==> config.mk <==
export PLATFORM = ihp-sg13g2
export DESIGN_NAME = seq_div
export DESIGN_NICKNAME = d
export VERILOG_FILES = /design/src/rtl/div_pkg.sv /design/src/rtl/div_step.sv /design/src/rtl/seq_div.sv
export SDC_FILE = /design/constraint.sdc
export NUM_CORES = 1
export LEC_CHECK = 0
export BUFFER_PORTS_ARGS = -buffer_cell sg13g2_buf_4
export CAP_MARGIN = 20
export CELL_PAD_IN_SITES_DETAIL_PLACEMENT = 0
export CELL_PAD_IN_SITES_GLOBAL_PLACEMENT = 1
export CORE_ASPECT_RATIO = 0.7
export CORE_UTILIZATION = 49
export CTS_CLUSTER_SIZE = 8
export DETAILED_ROUTE_END_ITERATION = 10
export PLACE_DENSITY = 0.94
export RECOVER_POWER = 50
export SETUP_SLACK_MARGIN = 0.1
export SYNTH_ARGS = -nofsm -noshare
export SYNTH_HDL_FRONTEND = slang
export SYNTH_SLANG_ARGS = --single-unit
==> constraint.sdc <==
create_clock -name clk -period 2.65 [get_ports clk]
set_clock_uncertainty 0.1 [all_clocks]
set_input_delay 0.3975 -clock clk [delete_from_list [all_inputs] [get_ports clk]]
set_output_delay 0.3975 -clock clk [all_outputs]
set_load 0.05 [all_outputs]
==> src/rtl/div_pkg.sv <==
// Shared types and constants for the sequential restoring divider.
package div_pkg;

   localparam int DIV_WIDTH_DEFAULT = 8;
   localparam int DIV_CNT_W_DEFAULT = $clog2(DIV_WIDTH_DEFAULT);

   typedef enum logic [1:0] {
      IDLE   = 2'd0,
      CALC   = 2'd1,
      ZERO   = 2'd2,
      FINISH = 2'd3
   } div_state_e;

   // Iteration counter width; never narrower than one bit.
   function automatic int div_cnt_width(input int w);
      return (w < 2) ? 1 : $clog2(w);
   endfunction

endpackage

==> src/rtl/div_step.sv <==
// One combinational restoring-division iteration: shift the partial
// remainder left by one, pulling in the next dividend bit, then subtract
// the divisor if it fits and record a quotient 1.
module div_step import div_pkg::*; #(
   parameter int WIDTH = DIV_WIDTH_DEFAULT
) (
   input  logic [WIDTH-1:0] r_in,
   input  logic [WIDTH-1:0] q_in,
   input  logic [WIDTH-1:0] divisor,
   output logic [WIDTH-1:0] r_out,
   output logic [WIDTH-1:0] q_out
);

   logic [WIDTH:0]   shift_s;
   logic [WIDTH-1:0] diff_s;

   // Shift, compare on WIDTH+1 bits so the compare cannot overflow, restore.
   always_comb begin
      shift_s = {r_in, q_in[WIDTH-1]};
      diff_s  = shift_s[WIDTH-1:0] - divisor;
      q_out   = {q_in[WIDTH-2:0], 1'b0};
      if (shift_s >= {1'b0, divisor}) begin
         r_out    = diff_s;
         q_out[0] = 1'b1;
      end else begin
         r_out    = shift_s[WIDTH-1:0];
      end
   end

endmodule

==> src/rtl/seq_div.sv <==
// Iterative radix-2 restoring divider. WIDTH iterations per request.
// Optional macro SEQ_DIV_SIGNED_EN: two's-complement operands, truncating
// toward zero (sign fixup applied in FINISH, latency unchanged).
module seq_div import div_pkg::*; #(
   parameter int WIDTH = DIV_WIDTH_DEFAULT
) (
   input  logic             clk,
   input  logic             rst_n,
   input  logic             start,
   input  logic [WIDTH-1:0] dividend,
   input  logic [WIDTH-1:0] divisor,
   output logic             busy,
   output logic             done,
   output logic [WIDTH-1:0] quotient,
   output logic [WIDTH-1:0] remainder,
   output logic             div_by_zero
);

   localparam int CNT_W = div_cnt_width(WIDTH);

   div_state_e       state_q, state_d;
   logic [CNT_W-1:0] cnt_q, cnt_d;
   logic [WIDTH-1:0] r_q, r_d;
   logic [WIDTH-1:0] q_q, q_d;
   logic [WIDTH-1:0] dvs_q, dvs_d;
   logic             busy_q, busy_d;
   logic             done_q, done_d;
   logic [WIDTH-1:0] quot_q, quot_d;
   logic [WIDTH-1:0] rem_q, rem_d;
   logic             dbz_q, dbz_d;
   logic [WIDTH-1:0] step_r_s, step_q_s;
`ifdef SEQ_DIV_SIGNED_EN
   logic             qneg_q, qneg_d;
   logic             rneg_q, rneg_d;
`endif

   // Operand magnitude fed to the unsigned core.
   function automatic logic [WIDTH-1:0] mag(input logic [WIDTH-1:0] x);
`ifdef SEQ_DIV_SIGNED_EN
      return x[WIDTH-1] ? (~x + WIDTH'(1)) : x;
`else
      return x;
`endif
   endfunction

   div_step #(.WIDTH(WIDTH)) u_step (
      .r_in    (r_q),
      .q_in    (q_q),
      .divisor (dvs_q),
      .r_out   (step_r_s),
      .q_out   (step_q_s)
   );

   // Next-state, datapath update and result capture.
   always_comb begin
      state_d = state_q;
      cnt_d   = cnt_q;
      r_d     = r_q;
      q_d     = q_q;
      dvs_d   = dvs_q;
      busy_d  = busy_q;
      done_d  = 1'b0;
      quot_d  = quot_q;
      rem_d   = rem_q;
      dbz_d   = dbz_q;
`ifdef SEQ_DIV_SIGNED_EN
      qneg_d  = qneg_q;
      rneg_d  = rneg_q;
`endif
      // busy covers the done cycle, then drops so the next request needs one idle cycle
      if (done_q) begin
         busy_d = 1'b0;
      end else begin
         busy_d = busy_d;
      end
      case (state_q)
         IDLE: begin
            if (start && !busy_q) begin
               busy_d = 1'b1;
               cnt_d  = '0;
               dvs_d  = mag(divisor);
               q_d    = mag(dividend);
               r_d    = '0;
`ifdef SEQ_DIV_SIGNED_EN
               qneg_d = dividend[WIDTH-1] ^ divisor[WIDTH-1];
               rneg_d = dividend[WIDTH-1];
`endif
               if (divisor == '0) begin
                  r_d     = dividend;
                  state_d = ZERO;
               end else begin
                  state_d = CALC;
               end
            end else begin
               state_d = IDLE;
            end
         end
         CALC: begin
            r_d   = step_r_s;
            q_d   = step_q_s;
            cnt_d = cnt_q + CNT_W'(1);
            if (cnt_q == CNT_W'(WIDTH - 1)) begin
               state_d = FINISH;
            end else begin
               state_d = CALC;
            end
         end
         ZERO: begin
            done_d  = 1'b1;
            dbz_d   = 1'b1;
            rem_d   = r_q;
`ifdef SEQ_DIV_SIGNED_EN
            quot_d  = rneg_q ? WIDTH'(1) : {WIDTH{1'b1}};
`else
            quot_d  = {WIDTH{1'b1}};
`endif
            state_d = IDLE;
         end
         FINISH: begin
            done_d  = 1'b1;
            dbz_d   = 1'b0;
`ifdef SEQ_DIV_SIGNED_EN
            quot_d  = qneg_q ? (~q_q + WIDTH'(1)) : q_q;
            rem_d   = rneg_q ? (~r_q + WIDTH'(1)) : r_q;
`else
            quot_d  = q_q;
            rem_d   = r_q;
`endif
            state_d = IDLE;
         end
         default: begin
            state_d = IDLE;
         end
      endcase
   end

   // State and datapath registers; reset aborts any operation in flight.
   always_ff @(posedge clk or negedge rst_n) begin
      if (!rst_n) begin
         state_q <= IDLE;
         cnt_q   <= '0;
         r_q     <= '0;
         q_q     <= '0;
         dvs_q   <= '0;
         busy_q  <= 1'b0;
         done_q  <= 1'b0;
         quot_q  <= '0;
         rem_q   <= '0;
         dbz_q   <= 1'b0;
`ifdef SEQ_DIV_SIGNED_EN
         qneg_q  <= 1'b0;
         rneg_q  <= 1'b0;
`endif
      end else begin
         state_q <= state_d;
         cnt_q   <= cnt_d;
         r_q     <= r_d;
         q_q     <= q_d;
         dvs_q   <= dvs_d;
         busy_q  <= busy_d;
         done_q  <= done_d;
         quot_q  <= quot_d;
         rem_q   <= rem_d;
         dbz_q   <= dbz_d;
`ifdef SEQ_DIV_SIGNED_EN
         qneg_q  <= qneg_d;
         rneg_q  <= rneg_d;
`endif
      end
   end

   assign busy        = busy_q;
   assign done        = done_q;
   assign quotient    = quot_q;
   assign remainder   = rem_q;
   assign div_by_zero = dbz_q;

endmodule

==> impl_metrics.tcl, run 1 <==
set metrics [dict create \
    ir_worst_vdd_mv 8.755 \
    synth_area_um2 4610 \
    power.leakage_nw 273.4 \
    synth.distinct_cells 31 \
    hold_buffers 0 \
    whs_ns 0.1921 \
    wl_metal4_um 181 \
    via_per_inst 6.435 \
    hp-class "reg2reg" \
    final_cell_mix "dfrbpq_1, o21ai_1, buf_4, buf_1, a21oi_1" \
    drc_errors 0 \
    drive_gt1_frac 0.1321 \
    root_buffer "buf_4" \
    drt_pass1_iterations 4 \
    cts_buffers 9 \
    seq_area_um2 2351 \
    hpwlAfterDp_um 7015 \
    critical_path_class "reg2reg" \
    cts_max_path_buffers 2 \
    powerDensity_nw_per_um2 657.5 \
    final_area_um2 5284 \
    start_util 0.5042 \
    grt_pass1_wl_um 14480 \
    grt_max_degree 9 \
    required_ns 2.65 \
    max_freq_mhz 547.7 \
    syn-num-nets 294 \
    cp-start-kind "flip-flop" \
    nWellTaps 0 \
    wl_per_cell_um 26.40 \
    antenna_cells 0 \
    cp_max_fo 5 \
    clk_pin_slew_ns 0.05 \
    relSlewSlack 0.8831 \
    cts_resized 0 \
    seq_area_frac_synth 0.5101 \
    setup_slack_ns 0.8243 \
    setup_tns_ns 0 \
    die_x_um 150.9 \
    maxCapViolations 0 \
    synth_cells 275 \
    wl_metal3_um 4394 \
    wl_metal2_um 4215 \
    core_um2 9145 \
    grt_overflow 0 \
    htreeDepth 3 \
    finalMaxSlewViolations 0 \
    ys_ff_latch 48 \
    die_area_um2 17530 \
    num-fill-cells 476 \
    clkLatencyLatePin_ns 0.24 \
    cts_setup_buffers 0 \
    routed_wl_um 8792 \
    end_kind "flip-flop" \
    final_nets 354 \
    drtIter0Drc 168 \
    finalCritPeriodShare 0.6890 \
    multiInputGateArea_um2 2059 \
    outcome "finished clean" \
    finalSetupViolations 0 \
    finalCriticalPeriod_ns 1.826 \
    die_y_um 116.2 \
    worstMarginPinSlew_ns 0.2931 \
    cp.arrival_ns 1.83 \
    placed_cell_area_um2 5233 \
    yosys_warnings 1 \
    rows 21 \
    drv_fanout 0 \
    pre_cts_ws_ns 0.8816 \
    final_hold_viol_count 0 \
    area_growth_pct 14.60 \
    rsz0062_at_grt "no" \
    port_buffers 37 \
    ant_nets 0 \
    vias 2143 \
    antenna_found_initial 0 \
    cts_tree "done" \
    io_pins 38 \
    grt_pass1_vias 2337 \
    clock-sinks 48 \
    final_common_cell "dfrbpq_1" \
    post_synth.cell_area_avg_um2 16.77 \
    routabilityCongestion 0.4719 \
    grt_usage 0.07227 \
]
power breakdown:
part / internal [W] / switching [W] / total (W)
sequential: 0.00149 / 0.000220 / 0.00171
combinational: 0.000612 / 0.000882 / 0.00149
clock: 0.000125 / 0.000151 / 0.000276
kinds of logic (layout without fill, tap and decap cells):
family                 count (synthesis)  count (layout)  share of synthesized area
AND/OR/NAND/NOR                       93              93                     0.1893
XOR/XNOR                               7               7                    0.02204
AO/OA/AOI/OAI                         80              80                     0.1759
buffers and inverters                 32              90                    0.04329
flip-flops                            48              48                     0.5101
multiplexers                          15              15                    0.05943
registers in the layout (all words and copies together) (netlist names):
name         count
busy             1
cnt_q            3
div_by_zero      1
done             1
dvs_q            8
q_q              8
quotient         8
r_q              8
remainder        8
state_q          2
cell usage after synthesis:
| library cell | number | area, um2 |
|---|---|---|
| dfrbpq_1 | 48 | 2351 |
| o21ai_1 | 39 | 353.8 |
| a21oi_1 | 21 | 190.5 |
| nand2_1 | 20 | 145.2 |
| inv_1 | 19 | 103.4 |
| and2_1 | 15 | 136.1 |
| mux2_1 | 14 | 254.0 |
| nor2_1 | 13 | 94.35 |
| a221oi_1 | 11 | 159.7 |
| buf_1 | 11 | 79.83 |
| nand3_1 | 8 | 72.58 |
| nor4_1 | 8 | 87.09 |
| nand2b_1 | 6 | 54.43 |
| xnor2_1 | 6 | 87.09 |
| a21o_1 | 5 | 63.50 |
| nor3_1 | 5 | 45.36 |
| a22oi_1 | 4 | 43.39 |
| nor2b_1 | 4 | 36.29 |
| nor4_2 | 3 | 65.32 |
| or2_1 | 3 | 27.22 |
| nand3b_1 | 2 | 25.40 |
| and3_1 | 1 | 12.70 |
| and4_2 | 1 | 16.33 |
| buf_2 | 1 | 9.072 |
| inv_2 | 1 | 7.258 |
| mux2_2 | 1 | 19.96 |
| nand4_1 | 1 | 10.89 |
| nor2b_2 | 1 | 12.70 |
| nor3_2 | 1 | 16.33 |
| or3_2 | 1 | 14.52 |
| xor2_1 | 1 | 14.52 |
critical path, stage by stage, from the launching register on:
cell	delay (ns)
dfrbpq_1	0.26
inv_1	0.11
a221oi_1	0.21
a221oi_1	0.18
o21ai_1	0.17
nand4_1	0.21
nor2_1	0.21
nor4_1	0.12
nor4_2	0.13
per-layer routing:
layer,vias to the layer above,track usage,share of wire
Metal1,1136,-,-
Metal2,967,0.1625,0.48
Metal3,40,0.1292,0.50
Metal4,0,0,0.021
Metal5,-,0,0
through the flow:
stage / instances / total power [W] / utilization
final: 333 / 0.003474 / 0.5778
after global routing: 333 / 0.003707 / 0.5778
after CTS: 333 / 0.003521 / 0.5865
after detailed placement: 324 / 0.003245 / 0.5722
after global placement: 324 / 0.003209 / 0.5722
after floorplan: 275 / 0.002776 / -
area by class of cell:
type,count,share of cell area
multi-input cells,195,0.3898
clock buffers,9,0.02473
inverters,20,0.02095
repair buffers,61,0.1195
flip-flops and latches,48,0.4451
worst paths after layout:
check / slack (ns) / from / to / cells after the start
max in group asynchronous: 1.43 / rst_n / remainder[1] / 4
worst max-delay path: 0.82 / r_q[2] / r_q[3] / 8
worst min-delay path: 0.19 / quotient[5] / quotient[5] / 2
worst max register to register: 0.82 / r_q[2] / r_q[3] / 8
worst min register to register: 0.19 / quotient[5] / quotient[5] / 2
min in group asynchronous: 0.32 / rst_n / cnt_q[0] / 1
No activity file was read; power rests on OpenSTA's default activity.
==> inputs of run 2 (changes only) <==
--- a/config.mk
+++ b/config.mk
@@ -10,10 +10,10 @@
 export CELL_PAD_IN_SITES_DETAIL_PLACEMENT = 0
 export CELL_PAD_IN_SITES_GLOBAL_PLACEMENT = 1
 export CORE_ASPECT_RATIO = 0.7
-export CORE_UTILIZATION = 49
+export CORE_UTILIZATION = 46
 export CTS_CLUSTER_SIZE = 8
 export DETAILED_ROUTE_END_ITERATION = 10
-export PLACE_DENSITY = 0.94
+export PLACE_DENSITY = 0.89
 export RECOVER_POWER = 50
 export SETUP_SLACK_MARGIN = 0.1
 export SYNTH_ARGS = -nofsm -noshare
==> constraint.sdc (replaced) <==
create_clock -name clk -period 1.7 [get_ports clk]
set_clock_uncertainty 0.1 [all_clocks]
set_input_delay 0.255 -clock clk [delete_from_list [all_inputs] [get_ports clk]]
set_output_delay 0.255 -clock clk [all_outputs]
set_load 0.05 [all_outputs]
==> run 2 against run 1 <==
Against the previous run:
- combinational power increased by 83%
- cell area increased by 5.7%
- final cell count increased by 4.5%
- clock power grew 59%
- largest power group is now combinational cells
- highest routed layer unchanged
==> impl_metrics.tcl, run 2 (same netlist as run 1, synthesis figures left out) <==
set metrics [dict create \
    outcome "finished clean" \
    end_kind "flip-flop" \
    crit_family "compound AO/OA/AOI/OAI gates" \
    cts_tree "done" \
    utilization 0.5912 \
    path_buf_inv 0 \
    finalCriticalPeriod_ns 1.658 \
    core_um2 9449 \
    start_util 0.4879 \
    cts_max_path_buffers 2 \
    rows 21 \
    worst_path_max_delay_cell "and4_2" \
    rr_worst_depth 8 \
    htreeDepth 3 \
    grt_overflow 0 \
    routabilityCongestion 0.4961 \
    hold_start "divisor[7]" \
    holdPathStages 3 \
    required_ns 1.72 \
    antenna_cells 0 \
    num-fill-cells 505 \
    cts_buffers 9 \
    die_area_um2 18370 \
    final_hold_viol_count 0 \
    hpwlAfterDp_um 7375 \
    setup_slack_ns 0.04241 \
    cpMostUsedCell "a221oi_1" \
    cp.arrival_ns 1.67 \
    nWellTaps 0 \
    hp-class "in2reg" \
    port_buffers 37 \
    clock-sinks 48 \
    wl_per_cell_um 26.81 \
    rsz0062_at_grt "yes" \
    maxCapViolations 0 \
    routed_wl_um 9331 \
    finalMaxSlewViolations 0 \
    reg2reg_setup_slack_ns 0.04 \
    worstMarginPinSlew_ns 0.2443 \
    drive_gt1_frac 0.2126 \
    finalSetupViolations 0 \
    relSlewSlack 0.9026 \
    finalCritPeriodShare 0.9751 \
    area_growth_pct 21.17 \
    wl_metal4_um 190 \
    grt_usage 0.07229 \
    ir_worst_vdd_mv 16.20 \
    antenna_found_initial 0 \
    vias 2222 \
    final_nets 369 \
    drt_pass1_iterations 4 \
    io_pins 38 \
    root_buffer "buf_4" \
    die_x_um 154.7 \
    final_common_cell "buf_4" \
    die_y_um 118.8 \
    cp.depth 8 \
    grt_pass1_wl_um 14960 \
    pre_cts_ws_ns -0.01573 \
    wl_metal2_um 4416 \
    grt_max_degree 9 \
    cp_max_fo 5 \
    clkLatencyLatePin_ns 0.24 \
    crit_path_start "q_q[7]" \
    clk_pin_slew_ns 0.05 \
    regToRegStartpoint "q_q[7]" \
    drv_fanout 0 \
    final_cell_mix "buf_4, dfrbpq_1, o21ai_1" \
    cp_slowest_stage_delay_ns 0.26 \
    critical_path_class "reg2reg" \
    cp_cell_sequence "nor2b_2, a221oi_1, a221oi_1, o21ai_1, and4_2, xnor2_1, mux2_1, a21oi_1" \
    via_per_inst 6.385 \
    drtIter0Drc 138 \
    power.leakage_nw 274.1 \
    powerDensity_nw_per_um2 1033 \
    max_freq_mhz 603.3 \
    grt_pass1_vias 2314 \
    drc_errors 0 \
    wl_metal3_um 4724 \
    ant_nets 0 \
    cp-start-kind "flip-flop" \
]
## run 2: cell types whose count changed in the layout (fill, tap and decap cells not counted), sizes merged
| cell | previous run | this run |
|---|---|---|
| buf | 70 | 85 |
## run 2: routing by layer
layer   vias up  part of all wire  global-route usage
Metal5        -                 0                   0
Metal4        0             0.020                   0
Metal3       38              0.51              0.1292
Metal2     1021              0.47              0.1637
Metal1     1163                 -                   -
## run 2: worst paths after layout
| kind | end |
|---|---|
| max | r_q[7] |
| min | dvs_q[7] |
| max reg2reg | r_q[7] |
| min reg2reg | done |
| max in group asynchronous | div_by_zero |
| min in group asynchronous | cnt_q[1] |
## run 2: layout make-up
| type | count | area (um2) | area share |
|---|---|---|---|
| sequential | 48 | 2359 | 0.4222 |
| timing repair buffer | 76 | 834.6 | 0.1494 |
| inverter | 20 | 116.1 | 0.02079 |
| multi-input combinational | 195 | 2146 | 0.3842 |
| clock buffer | 9 | 130.6 | 0.02338 |
## run 2: metrics by stage
step,hold WS (ns),setup TNS (ns),area [um2],instances,power [W]
6_report,0.07445,0,5587,348,0.005772
5_1_grt,0.05867,-0.2157,5587,348,0.006119
4_1_cts,0.06630,0,5527,347,0.005675
3_5_place_dp,0.1868,-0.03279,5325,334,0.005153
3_3_place_gp,0.1832,0,5325,334,0.005087
2_1_floorplan,0.09107,0,4610,275,0.004327
## run 2: timing repair
action,4_1_cts,5_1_grt
pin swaps,6,9
endpoints found under the setup margin,8,8
hold buffers,0,0
endpoints found under the hold margin,0,0
resized for setup,9,8
setup buffers,4,1
## run 2: power breakdown
group	internal, W	switching (W)
clock	0.000195	0.000244
sequential	0.00232	0.000288
combinational	0.00116	0.00157
total	0.00367	0.00210
## run 2: worst reg2reg max path: stages, from the launching register on
cell and delay (ns):
dfrbpq_1 0.23, nor2b_2 0.06, a221oi_1 0.19, a221oi_1 0.18
o21ai_1 0.15, and4_2 0.26, xnor2_1 0.12, mux2_1 0.18
a21oi_1 0.07
